==> src/rtl/mips_mem_pkg.sv <==
// Shared definitions for the MEM-stage data-memory sequencer of the MIPS core:
// access-size encodings, the sequencer state type and the alignment rule.
package mips_mem_pkg;

   // Access size field carried in EX/MEM (2'b11 is handled as a word)
   localparam logic [1:0] BHW_BYTE = 2'b00;
   localparam logic [1:0] BHW_HALF = 2'b01;
   localparam logic [1:0] BHW_WORD = 2'b10;

   // Wait counter width, wide enough for the largest legal timeout (1023)
   localparam int CNT_W = 10;

   typedef enum logic [1:0] {
      IDLE = 2'd0,
      BUSY = 2'd1,
      DONE = 2'd2
   } mem_state_t;

   // Halves must sit on even addresses, words (and the 2'b11 alias) on
   // multiples of four; bytes are always aligned.
   function automatic logic isMisaligned(input logic [1:0] size, input logic [1:0] offset);
      logic bad;
      bad = 1'b0;
      case (size)
         BHW_BYTE: bad = 1'b0;
         BHW_HALF: bad = offset[0];
         default:  bad = (offset != 2'b00);
      endcase
      return bad;
   endfunction

endpackage

==> src/rtl/mem_lane_align.sv <==
// Combinational lane steering between the 32-bit little-endian data bus and
// the core: byte enables plus replicated store data on the way out, lane
// selection plus sign/zero extension on the way back.
module mem_lane_align
   import mips_mem_pkg::*;
(
   input  logic [1:0]  st_size_i,
   input  logic [1:0]  st_off_i,
   input  logic [31:0] st_data_i,
   output logic [3:0]  st_be_o,
   output logic [31:0] st_data_o,
   input  logic [1:0]  ld_size_i,
   input  logic [1:0]  ld_off_i,
   input  logic        ld_sign_i,
   input  logic [31:0] ld_rdata_i,
   output logic [31:0] ld_data_o
);

   logic [7:0]  ldByte;
   logic [15:0] ldHalf;

   // Store side: pick byte enables for the addressed lanes and replicate the
   // low bits of the store data across the word so any lane sees them.
   always_comb begin
      st_be_o   = 4'b1111;
      st_data_o = st_data_i;
      case (st_size_i)
         BHW_BYTE: begin
            st_be_o   = 4'b0001 << st_off_i;
            st_data_o = {4{st_data_i[7:0]}};
         end
         BHW_HALF: begin
            st_be_o   = st_off_i[1] ? 4'b1100 : 4'b0011;
            st_data_o = {2{st_data_i[15:0]}};
         end
         default: begin
            st_be_o   = 4'b1111;
            st_data_o = st_data_i;
         end
      endcase
   end

   // Load side: select the addressed byte or half lane of the returned word,
   // then widen it to 32 bits with either sign or zero fill.
   always_comb begin
      case (ld_off_i)
         2'd0:    ldByte = ld_rdata_i[7:0];
         2'd1:    ldByte = ld_rdata_i[15:8];
         2'd2:    ldByte = ld_rdata_i[23:16];
         default: ldByte = ld_rdata_i[31:24];
      endcase
      ldHalf = ld_off_i[1] ? ld_rdata_i[31:16] : ld_rdata_i[15:0];
      case (ld_size_i)
         BHW_BYTE: ld_data_o = {{24{ld_sign_i & ldByte[7]}}, ldByte};
         BHW_HALF: ld_data_o = {{16{ld_sign_i & ldHalf[15]}}, ldHalf};
         default:  ld_data_o = ld_rdata_i;
      endcase
   end

endmodule

==> src/rtl/mem_stage_ctrl.sv <==
// MEM-stage sequencer: validates the EX/MEM memory request, runs one req/ack
// transaction on the data bus with a wait timeout, stalls the pipeline while
// the transaction is outstanding and hands aligned load data to MEM/WB.
module mem_stage_ctrl
   import mips_mem_pkg::*;
#(
   parameter int TIMEOUT_CYC = 64
) (
   input  logic        clk,
   input  logic        rst,
   input  logic        mem_read,
   input  logic        mem_write,
   input  logic [1:0]  bhw,
   input  logic        ext_sign,
   input  logic [31:0] addr,
   input  logic [31:0] wdata,
   output logic        stall,
   output logic [31:0] load_data,
   output logic        load_valid,
   output logic        align_err,
   output logic        bus_err,
   output logic        bus_req,
   output logic        bus_we,
   output logic [31:0] bus_addr,
   output logic [3:0]  bus_be,
   output logic [31:0] bus_wdata,
   input  logic        bus_ack,
   input  logic [31:0] bus_rdata
);

   // Counter value seen in the last BUSY cycle the bus is allowed to take
   localparam logic [CNT_W-1:0] CNT_LAST = CNT_W'(TIMEOUT_CYC - 1);

   mem_state_t state_q, state_d;

   logic [CNT_W-1:0] cnt_q, cnt_d;
   logic             bus_we_q;
   logic [31:0]      bus_addr_q;
   logic [3:0]       bus_be_q;
   logic [31:0]      bus_wdata_q;
   logic [1:0]       size_q;
   logic             sign_q;
   logic [1:0]       off_q;
   logic [31:0]      load_data_q;
   logic             timeout_q;

   logic             accessReq;
   logic             illegalReq;
   logic             startAccess;
   logic             timeoutHit;
   logic [3:0]       stBe;
   logic [31:0]      stData;
   logic [31:0]      ldData;

   // A request is refused when both directions are asked for at once or when
   // the address does not fit the access size.
   assign accessReq   = mem_read | mem_write;
   assign illegalReq  = (mem_read & mem_write) | isMisaligned(bhw, addr[1:0]);
   assign startAccess = (state_q == IDLE) & accessReq & ~illegalReq;
   assign timeoutHit  = (state_q == BUSY) & ~bus_ack & (cnt_q == CNT_LAST);

   // Store lanes come straight from EX/MEM; load extraction uses the size,
   // offset and sign captured when the access was launched.
   mem_lane_align u_lane_align (
      .st_size_i  (bhw),
      .st_off_i   (addr[1:0]),
      .st_data_i  (wdata),
      .st_be_o    (stBe),
      .st_data_o  (stData),
      .ld_size_i  (size_q),
      .ld_off_i   (off_q),
      .ld_sign_i  (sign_q),
      .ld_rdata_i (bus_rdata),
      .ld_data_o  (ldData)
   );

   // State register; reset abandons any access in flight
   always_ff @(posedge clk or negedge rst) begin
      if (!rst) begin
         state_q <= IDLE;
      end else begin
         state_q <= state_d;
      end
   end

   // Next state and wait counter: ack wins over a timeout in the same cycle,
   // and DONE always falls back to IDLE so the stale EX/MEM request is ignored.
   always_comb begin
      state_d = state_q;
      cnt_d   = cnt_q;
      case (state_q)
         IDLE: begin
            cnt_d = '0;
            if (startAccess) begin
               state_d = BUSY;
            end
         end
         BUSY: begin
            cnt_d = cnt_q + CNT_W'(1);
            if (bus_ack || (cnt_q == CNT_LAST)) begin
               state_d = DONE;
            end
         end
         DONE: begin
            cnt_d   = '0;
            state_d = IDLE;
         end
         default: begin
            cnt_d   = '0;
            state_d = IDLE;
         end
      endcase
   end

   // Outputs per state; the combinational IDLE outputs are forced low while
   // reset is held so nothing leaks out of a design that is being reset.
   always_comb begin
      stall      = 1'b0;
      bus_req    = 1'b0;
      load_valid = 1'b0;
      bus_err    = 1'b0;
      align_err  = 1'b0;
      case (state_q)
         IDLE: begin
            stall     = rst & startAccess;
            align_err = rst & accessReq & illegalReq;
         end
         BUSY: begin
            stall   = 1'b1;
            bus_req = 1'b1;
         end
         DONE: begin
            load_valid = ~bus_we_q & ~timeout_q;
            bus_err    = timeout_q;
         end
         default: begin
            stall = 1'b0;
         end
      endcase
   end

   // Transaction registers: bus fields are frozen at launch, load data is
   // captured on ack (reads only) and cleared when the bus times out.
   always_ff @(posedge clk or negedge rst) begin
      if (!rst) begin
         cnt_q       <= '0;
         bus_we_q    <= 1'b0;
         bus_addr_q  <= '0;
         bus_be_q    <= '0;
         bus_wdata_q <= '0;
         size_q      <= BHW_BYTE;
         sign_q      <= 1'b0;
         off_q       <= 2'b00;
         load_data_q <= '0;
         timeout_q   <= 1'b0;
      end else begin
         cnt_q <= cnt_d;
         if (startAccess) begin
            bus_we_q    <= mem_write;
            bus_addr_q  <= {addr[31:2], 2'b00};
            bus_be_q    <= stBe;
            bus_wdata_q <= stData;
            size_q      <= bhw;
            sign_q      <= ext_sign;
            off_q       <= addr[1:0];
            timeout_q   <= 1'b0;
         end
         if ((state_q == BUSY) && bus_ack && !bus_we_q) begin
            load_data_q <= ldData;
         end
         if (timeoutHit) begin
            timeout_q   <= 1'b1;
            load_data_q <= '0;
         end
      end
   end

   assign bus_we    = bus_we_q;
   assign bus_addr  = bus_addr_q;
   assign bus_be    = bus_be_q;
   assign bus_wdata = bus_wdata_q;
   assign load_data = load_data_q;

endmodule

==> config.mk <==
export PLATFORM = ihp-sg13g2
export DESIGN_NAME = mem_stage_ctrl
export DESIGN_NICKNAME = d
export VERILOG_FILES = /design/src/rtl/mips_mem_pkg.sv /design/src/rtl/mem_lane_align.sv /design/src/rtl/mem_stage_ctrl.sv
export SDC_FILE = /design/constraint.sdc
export NUM_CORES = 1
export LEC_CHECK = 0
export BUFFER_PORTS_ARGS = -buffer_cell sg13g2_buf_2
export CORE_MARGIN = 20
export CORE_UTILIZATION = 55
export DETAILED_ROUTE_END_ITERATION = 12
export PLACE_DENSITY = 0.91
export REMOVE_ABC_BUFFERS = 1
export SETUP_SLACK_MARGIN = 0.5
export SLEW_MARGIN = 10
export SYNTH_ARGS = -nofsm -noshare
export SYNTH_HDL_FRONTEND = slang
export SYNTH_SLANG_ARGS = --single-unit
==> constraint.sdc <==
create_clock -name clk -period 2.7 [get_ports clk]
set_input_delay 0 -clock clk [delete_from_list [all_inputs] [get_ports clk]]
set_output_delay 0 -clock clk [all_outputs]
set_load 0.01 [all_outputs]
==> results of run 1 <==
==> power by group <==
| group | internal, mW | switching (mW) | total [mW] |
|---|---|---|---|
| clock | 0.892 | 0.600 | 1.49 |
| sequential | 3.22 | 0.302 | 3.52 |
| combinational | 0.865 | 0.904 | 1.77 |
| total | 4.98 | 1.81 | 6.78 |
==> layout by cell type (no fill, tap or decap), types with 28 or more instances in the layout <==
cell type and count:
mux2_1 43, buf_1 59, a21oi_1 42, buf_4 33, dfrbpq_1 117, nand2_1 91
dlygate4sd3_1 121, o21ai_1 49, buf_2 207, nand3_1 28, nor2b_1 30
==> cells by family after synthesis <==
kind of cell	count (synthesis)	synth area share, %
AOI/OAI and AO/OA	119	11.68
xor gates and xnor gates	9	1.294
buffers and inverters	47	4.888
DFF	117	56.77
muxes	43	7.727
other	1	0.07188
and+or+nand+nor	214	17.57
==> worst paths after layout <==
path	cells past startpoint	to	slack, ns
max	8	load_data[31]	0.97
max reg2reg	8	load_data[31]	0.97
min reg2reg	2	bus_wdata[12]	0.29
min	4	bus_wdata[21]	0.04
max in group asynchronous	5	bus_wdata[11]	1.70
min in group asynchronous	2	bus_wdata[14]	0.17
==> Yosys cell counts (all sizes together), types with 4 or more instances <==
| cell | number | area share, % |
|---|---|---|
| dfrbpq | 117 | 57 |
| nand2 | 92 | 6.6 |
| o21ai | 49 | 4.4 |
| a21oi | 43 | 3.9 |
| mux2 | 43 | 7.7 |
| buf | 40 | 4.5 |
| nor2b | 31 | 2.8 |
| nand3 | 28 | 2.5 |
| nor2 | 28 | 2.1 |
| nand2b | 18 | 1.7 |
| a22oi | 10 | 1.1 |
| a21o | 9 | 1.1 |
| a221oi | 8 | 1.2 |
| and2 | 7 | 0.63 |
| inv | 7 | 0.43 |
| xor2 | 5 | 0.72 |
| xnor2 | 4 | 0.58 |
==> registers in the layout, indices dropped and copies added, names as in the netlist <==
register   cells
bus_we         1
bus_addr      30
bus_be         4
state_q        2
off_q          2
size_q         2
timeout_q      1
cnt_q         10
sign_q         1
bus_wdata     32
load_data     32
==> metrics by stage <==
step	hold slack (ns)	utilization [%]	cells	power, mW	setup WS, ns
after floorplan	0.07483	-	511	4.191	0.2482
after global placement	0.1922	67.03	777	4.926	1.147
after detailed placement	0.1942	67.03	777	5.003	1.031
after CTS	0.005485	83.23	958	6.586	1.017
after global routing	0.04198	83.23	958	7.024	0.9182
final	0.04046	83.23	958	6.785	0.9726
==> layout make-up <==
class | count | area (sq um) | area share [%]
Sequential cell | 117 | 5732 | 38.59
Timing Repair Buffer | 387 | 4282 | 28.83
Multi-Input combinational cell | 385 | 3865 | 26.02
Clock buffer | 49 | 856.4 | 5.766
Clock inverter | 11 | 59.88 | 0.4031
Inverter | 7 | 43.55 | 0.2932
Tie cell | 2 | 14.52 | 0.09773
==> metal layers <==
| layer | GRT usage (%) | wire length [um] |
|---|---|---|
| Metal4 | 1.693 | 3042 |
| Metal5 | 0 | 24 |
| Metal2 | 40.52 | 17630 |
| Metal3 | 18.68 | 12980 |
==> worst register-to-register path: stages, from the launching register on <==
cell	delay (ns)
dfrbpq_1	0.19
nand2b_2	0.21
inv_4	0.07
nand3b_1	0.15
nor2_2	0.13
nand2_1	0.07
dlygate4sd3_1	0.38
nand3_1	0.04
dlygate4sd3_1	0.37
==> results.cfg, run 1 <==
[run_status]
outcome = finished, violations left
violations = fanout limit

[clock_network]
path_clk_slew_ns = 0.04
cts_setup_buffers = 0
clkLatencyLatePin_ns = 0.43
ctsResizeCount = 0
cts_buffers = 49
ctsHtreeMaxLevel = 5
clock_sinks = 117
clockRootBuffer = buf_4
clockBufferDepth = 3
ctsHoldBuffers = 121
cts_tree = built

[final_layout]
fillers = 551
drive_gt1_share_pct = 27.56
synthToLayoutAreaGrowth_pct = 47.10
num_antenna_cells = 0
finish.net_count = 1053
final_cell_area_sq_um = 14850

[worst_setup_path]
critPathMaxStageDelay_ns = 0.38
crit_type = reg -> reg
crit_arrival_ns = 2.03
crit_buf_inv = 3
crit_family = buffers and inverters
worstPathCellList = nand2b_2 -> inv_4 -> nand3b_1 -> nor2_2 -> nand2_1 -> dlygate4sd3_1 -> nand3_1 -> dlygate4sd3_1
rr_startpoint = state_q[1]
startpoint = state_q[1]
cp-end-kind = flop
critPathMaxFanout = 8
start_kind = flop
cpMaxStageDelayCell = dlygate4sd3_1
crit_path_frequent_cell = dlygate4sd3_1
worstPathRequired_ns = 3.00

[die]
num_rows = 35
num_tap_cells = 0
die_x_um = 175.5
die_y_um = 175.5
ioPinCount = 210
core_sq_um = 17840
dieArea_sq_um = 30800
start_util_pct = 56.58

[grt]
grt_max_degree = 17
antenna_found_initial = 0
grt_overflow = 0
grt_pass1_vias = 6068
grt_pass1_wl_mm = 49.28
gr-usage-all-layers_pct = 14.50

[placement]
port_buffers = 207
hpwl_mm = 19.74
globalplace.congestion = 0.6202
placed_area_sq_um = 11960

[detailed_routing]
drt_iter0_drc = 588
ant_nets = 0
post_drt_via_cell_ratio = 6.543
first_pass_iters = 5
wire_per_inst_um = 35.15
vias = 6268
drc_errors = 0
totalWireLength_mm = 33.67

[synth]
syn-cell-area_sq_um = 10100
synth_ff_type = dfrbpq_1
ys_types = 34
synth_area_per_cell_sq_um = 18.36
ys_warn_count = 1
yosysSeqAreaShare_pct = 56.77
ys_ff_latch = 117
netlist_instances = 550

[power]
leakagePower_nw = 350.3
cellPowerDensity_nw_per_um2 = 456.8
peakVddDrop_mv = 8.382

[sta]
fin_crit_ns = 1.727
rsz0062_at_grt = false
drv_fanout = 1
setup_violations = 0
fin_tns_setup_ns = 0
finalHoldViolCount = 0
fin_worst_skew_ns = 0.01659
worstMarginPinSlew_ns = 0.3687
maxSlewViolCount = 0
maxSlewHeadroom_pct = 85.30
period_share_pct = 63.98
fmax_ghz = 0.5789

[worst_hold_path]
hold_start = bhw[1]
worst_hold_path_type = in -> reg

[job]
drv_cap = 0
Power figures use the tool's default switching activity.
==> run 2, diff against run 1 <==
--- a/config.mk
+++ b/config.mk
@@ -5,11 +5,12 @@
 export SDC_FILE = /design/constraint.sdc
 export NUM_CORES = 1
 export LEC_CHECK = 0
+export ABC_AREA = 1
 export BUFFER_PORTS_ARGS = -buffer_cell sg13g2_buf_2
 export CORE_MARGIN = 20
-export CORE_UTILIZATION = 55
+export CORE_UTILIZATION = 52
 export DETAILED_ROUTE_END_ITERATION = 12
-export PLACE_DENSITY = 0.91
+export PLACE_DENSITY = 0.87
 export REMOVE_ABC_BUFFERS = 1
 export SETUP_SLACK_MARGIN = 0.5
 export SLEW_MARGIN = 10
==> constraint.sdc (replaced) <==
create_clock -name clk -period 1.7 [get_ports clk]
set_input_delay 0 -clock clk [delete_from_list [all_inputs] [get_ports clk]]
set_output_delay 0 -clock clk [all_outputs]
set_load 0.01 [all_outputs]
==> run 2 against run 1 <==
Effect of this change: the run still ends with fanout limit unresolved; routed wire length rose by 3.6%; sequential share of layout area fell by 2.5 points; die area rose by 5.8%; clock power rose to 2.7 times the previous value; global-route usage fell by 1.2 points; design area rose by 7.2%; cell count rose by 7.4%; via count rose by 3.9%; highest routed layer unchanged.
==> results.cfg, run 2 <==
[detailed_routing]
wire_per_inst_um = 33.89
totalWireLength_mm = 34.88
post_drt_via_cell_ratio = 6.327
drt_iter0_drc = 611
drc_errors = 0
first_pass_iters = 4
vias = 6510
ant_nets = 0

[die]
die_y_um = 180.5
num_rows = 36
num_tap_cells = 0
core_sq_um = 19070
die_x_um = 180.5
dieArea_sq_um = 32580
ioPinCount = 210
start_util_pct = 53.81

[sta]
fmax_ghz = 0.8103
fin_hold_ws_ns = 0.01795
worstMarginPinSlew_ns = 0.4324
period_share_pct = 72.59
finalHoldViolCount = 0
fin_worst_skew_ns = 0.007017
rsz0062_at_grt = true
setup_violations = 0
fin_crit_ns = 1.234
maxSlewHeadroom_pct = 82.75
maxSlewViolCount = 0
drv_fanout = 1

[clock_network]
clock_sinks = 117
cts_tree = built
ctsHtreeMaxLevel = 5
clockBufferDepth = 3
clockRootBuffer = buf_8
cts_buffers = 49
path_clk_slew_ns = 0.03
clkLatencyLatePin_ns = 0.36

[worst_hold_path]
worst_hold_path_type = in -> reg

[final_layout]
finish.net_count = 1124
stdcell_count = 1029
synthToLayoutAreaGrowth_pct = 55.15
layout_common_cells = 226 x buf_2, 122 x nand2_1, 110 x dfrbpq_1, 102 x dlygate4sd3_1, 71 x o21ai_1
num_antenna_cells = 0
drive_gt1_share_pct = 31.58
final_common_cell = buf_2

[power]
p_switching_mw = 3.068
swShare_pct = 25.03
cellPowerDensity_nw_per_um2 = 769.7
intPower_mw = 9.189
leakagePower_nw = 392.8
p_seq_share_pct = 45.1
clkPwrFrac_pct = 32.3
pwr-share-comb_pct = 22.6
peakVddDrop_mv = 10.99

[grt]
grt_use_metal4_pct = 1.276
grt_max_degree = 17
grtUsagemetal3_pct = 18.88
grt_busiest_layer = Metal2
grt_overflow = 0
grt_pass1_wl_mm = 48.41
use_metal2_pct = 35.05
antenna_found_initial = 0
gr-usage-all-layers_pct = 13.28
grt_pass1_vias = 6148

[synth]
yosysTopAreaCell = dfrbpq_1
synth_area_per_cell_sq_um = 16.97
yosys-top-cells-count = 124 x nand2_1, 117 x dfrbpq_1, 71 x o21ai_1
ys_types = 28
ys_top_cells_by_area = dfrbpq_1 56%, nand2_1 8.8%, mux2_1 8.3%
syn-cell-area_sq_um = 10260
ys_ff_latch = 117
yosysTopAreaCellShare_pct = 55.85
synth_ff_type = dfrbpq_1
synth_most_common_cell = nand2_1
ys_warn_count = 1
netlist_instances = 605
yosysSeqAreaShare_pct = 55.85

[placement]
port_buffers = 207
placed_cells = 839
hpwl_mm = 19.52
globalplace.congestion = 0.6311

[run_status]
outcome = finished, violations left
violations = fanout limit

[worst_setup_path]
crit_type = in -> reg
worstPathRequired_ns = 1.93
ff2ff_setup_slack_ns = 0.48
crit_arrival_ns = 1.46
cp-end-kind = flop
critPathMaxFanout = 8
start_kind = input port

[job]
drv_cap = 0
## run 2: cell types whose count changed in the layout (fill, tap and decap cells not counted), sizes merged, moves of 16 or more
cell	previous run	this run
nand2	92	125
buf	315	344
dlygate4sd3	121	102
a21oi	43	27
nor2b	31	2
o21ai	49	71
inv	18	76
## run 2: timing repair
| item | in CTS | in global routing |
|---|---|---|
| setup buffers | 6 | 20 |
| hold buffers | 104 | 0 |
| resized for setup | 13 | 46 |
| endpoints found under the setup margin | 35 | 68 |
| pin swaps | 3 | 12 |
| hold endpoints to repair | 105 | 0 |
## run 2: final timing paths
check,startpoint,end,cells after the start
worst max-delay path,addr[1],bus_addr[25],9
max in group asynchronous,rst,bus_wdata[25],3
worst min-delay path,bus_rdata[13],load_data[5],5
worst max register to register,state_q[0],bus_addr[25],9
min in group asynchronous,rst,bus_be[3],2
worst min register to register,cnt_q[0],cnt_q[0],1
## run 2: final cells by class
cell class | instances | area (sq um)
flip-flops and latches | 117 | 5744
repair buffers | 399 | 4434
multi-input cells | 386 | 3792
inverters | 65 | 375.6
fillers | 553 | 3148
clock inverters | 11 | 59.88
clock buffers | 49 | 1504
tie cells | 2 | 14.52
## run 2: worst max-delay path: stages
cell           delay (ns)
dlygate4sd3_1        0.37
buf_2                0.12
a221oi_1             0.23
nand2_2              0.12
buf_1                0.08
buf_2                0.11
buf_8                0.11
buf_2                0.14
mux2_1               0.19
## run 2: logic make-up after synthesis
family	synth area share [%]
AOI/OAI and AO/OA	10.71
buffers and inverters	7.372
DFF	55.85
muxes	8.309
other	0.07071
and+or+nand+nor	17.70
## run 2: layer usage
layer / vias to the layer above / share of wire, % / routed length (um)
Metal1: 2946 / - / -
Metal2: 3051 / 50 / 17470
Metal3: 502 / 40 / 13860
Metal4: 11 / 10 / 3497
Metal5: - / 0.15 / 53
## run 2: power groups by stage
stage | Combinational [mW] | Clock [mW] | Sequential (mW)
finish | 2.77 | 3.96 | 5.53
global route | 2.98 | 4.13 | 5.58
CTS | 2.52 | 3.90 | 5.44
detailed placement | 2.33 | 0 | 5.45
global placement | 2.24 | 0 | 5.43
floorplan | 0.987 | 0 | 5.56
## run 2: per-stage QoR
stage	utilization, %	setup WS (ns)	setup TNS [ns]	area, sq um	power, mW
floorplan	-	-0.9047	-62.10	9876	6.543
global placement	64.15	0.3442	0	12230	7.671
detailed placement	64.15	0.2440	0	12230	7.773
CTS	81.74	0.4873	0	15590	11.86
global route	83.50	0.4140	0	15930	12.69
finish	83.50	0.4659	0	15930	12.26
==> run 3, diff against run 2 <==
==> constraint.sdc (replaced) <==
create_clock -name clk -period 1.3 [get_ports clk]
set_input_delay 0 -clock clk [delete_from_list [all_inputs] [get_ports clk]]
set_output_delay 0 -clock clk [all_outputs]
set_load 0.01 [all_outputs]
==> run 3 against run 2 <==
Effect of this change: the flow still finishes with violations (fanout limit); die area unchanged; combinational power increased by 55%; critical endpoint is now bus_wdata[23]; sequential share of layout area decreased by 3.1 points; register-to-register slack got worse by 0.39 ns; sequential cell count unchanged; worst setup slack got worse by 0.37 ns; clock power increased by 33%; critical path type is now reg -> reg; largest power group unchanged; core utilization increased by 7.8 points; clock skew increased by 0.0049 ns; cell count increased by 4.4%; design area increased by 9.4%.
==> results.cfg, run 3 (synthesis gave the netlist of run 2 again) <==
[clock_network]
clkLatencyLatePin_ns = 0.37
cts_buffers = 49
path_clk_slew_ns = 0.03
clockRootBuffer = buf_8
ctsHtreeMaxLevel = 5
clock_sinks = 117
clockBufferDepth = 3
cts_tree = built

[worst_setup_path]
crit_arrival_ns = 1.41
rr_worst_depth = 10
critPathMaxFanout = 7
start_kind = flop
ff2ff_setup_slack_ns = 0.09
worstPathRequired_ns = 1.50
cp-end-kind = flop
crit_type = reg -> reg

[sta]
fmax_ghz = 0.8289
maxSlewViolCount = 0
fin_worst_skew_ns = 0.01188
finalHoldViolCount = 0
fin_ws_ns = 0.09363
setup_violations = 0
rsz0062_at_grt = true
drv_fanout = 1
fin_crit_ns = 1.206
worstMarginPinSlew_ns = 0.2535
period_share_pct = 92.80
fin_hold_ws_ns = 0.02030
maxSlewHeadroom_pct = 89.89

[final_layout]
drive_gt1_share_pct = 35.47
layout_common_cells = 223 x buf_2, 111 x dfrbpq_1, 108 x nand2_1, 102 x dlygate4sd3_1, 73 x buf_1
finish.net_count = 1169
num_antenna_cells = 0
final_common_cell = buf_2
synthToLayoutAreaGrowth_pct = 69.74
fillers = 405

[detailed_routing]
post_drt_via_cell_ratio = 6.614
wire_per_inst_um = 37.61
drt_iter0_drc = 750
highest_layer = Metal5
ant_nets = 0
drc_errors = 0
wl_metal2_mm = 19.63
vias = 7103
metal3_length_mm = 15.81
totalWireLength_mm = 40.40
wl_metal4_mm = 4.814
first_pass_iters = 5

[placement]
port_buffers = 207
hpwl_mm = 19.49
globalplace.congestion = 0.6297
place_ws_ns = 0.06585

[grt]
grt_max_degree = 17
gr-usage-all-layers_pct = 13.91
grt_overflow = 0
antenna_found_initial = 0
grt_pass1_wl_mm = 50.85
grt_pass1_vias = 6425

[run_status]
violations = fanout limit
outcome = finished, violations left

[die]
num_tap_cells = 0
ioPinCount = 210
die_x_um = 180.5
start_util_pct = 53.81
core_sq_um = 19070
num_rows = 36
die_y_um = 180.5
dieArea_sq_um = 32580

[worst_hold_path]
whs_path_depth = 5
worst_hold_path_type = in -> reg

[job]
drv_cap = 0

[power]
finalPower_mw = 16.82
peakVddDrop_mv = 14.26
cellPowerDensity_nw_per_um2 = 965.4
leakagePower_nw = 341.0
-- run 3: worst paths after layout --
| check | start | to |
|---|---|---|
| worst max-delay path | state_q[1] | bus_wdata[23] |
| worst min-delay path | bus_rdata[29] | load_data[29] |
| worst max register to register | state_q[1] | bus_wdata[23] |
| worst min register to register | load_data[5] | load_data[5] |
| max in group asynchronous | rst | load_data[4] |
| min in group asynchronous | rst | load_data[9] |
-- run 3: final cells by class --
type                    instances  area (sq um)  area share, %
repair buffers                444          5777          33.16
flip-flops and latches        117          5743          32.96
multi-input cells             386          3928          22.55
clock buffers                  49          1504          8.634
inverters                      65         395.5          2.270
clock inverters                11         59.88         0.3437
tie cells                       2         14.52        0.08332
-- run 3: metrics by stage --
step	utilization, %	TNS, ns	std cells	area, sq um
after floorplan	-	-101.71	570	9876
after global placement	64.60	0	849	12320
after detailed placement	64.60	0	849	12320
after CTS	86.32	0	1052	16460
after global routing	91.34	0	1074	17420
final	91.34	0	1074	17420
-- run 3: power by group --
group,total (mW),internal [mW],switching [mW]
registers,7.26,6.61,0.650
clock network,5.27,3.67,1.60
logic,4.29,2.13,2.16
-- run 3: layer usage --
metal   vias up  GRT usage (%)
Metal5        -              0
Metal4       20          1.509
Metal1     3027              -
Metal3      638          19.55
Metal2     3418          36.83
-- run 3: critical path: stages (launching register included) --
cell	delay (ns)
dfrbpq_2	0.19
nor2_2	0.06
o21ai_1	0.09
inv_1	0.06
nand2_2	0.09
buf_8	0.12
buf_8	0.08
buf_16	0.08
buf_16	0.08
buf_16	0.07
o21ai_1	0.13
-- run 3: timing repair --
item | 4_1_cts | 5_1_grt
endpoints found under the setup margin | 121 | 120
gates cloned | 0 | 0
setup buffers | 41 | 22
hold buffers | 102 | 0
gates resized for setup | 100 | 79
pin swaps | 15 | 22
endpoints found under the hold margin | 104 | 0
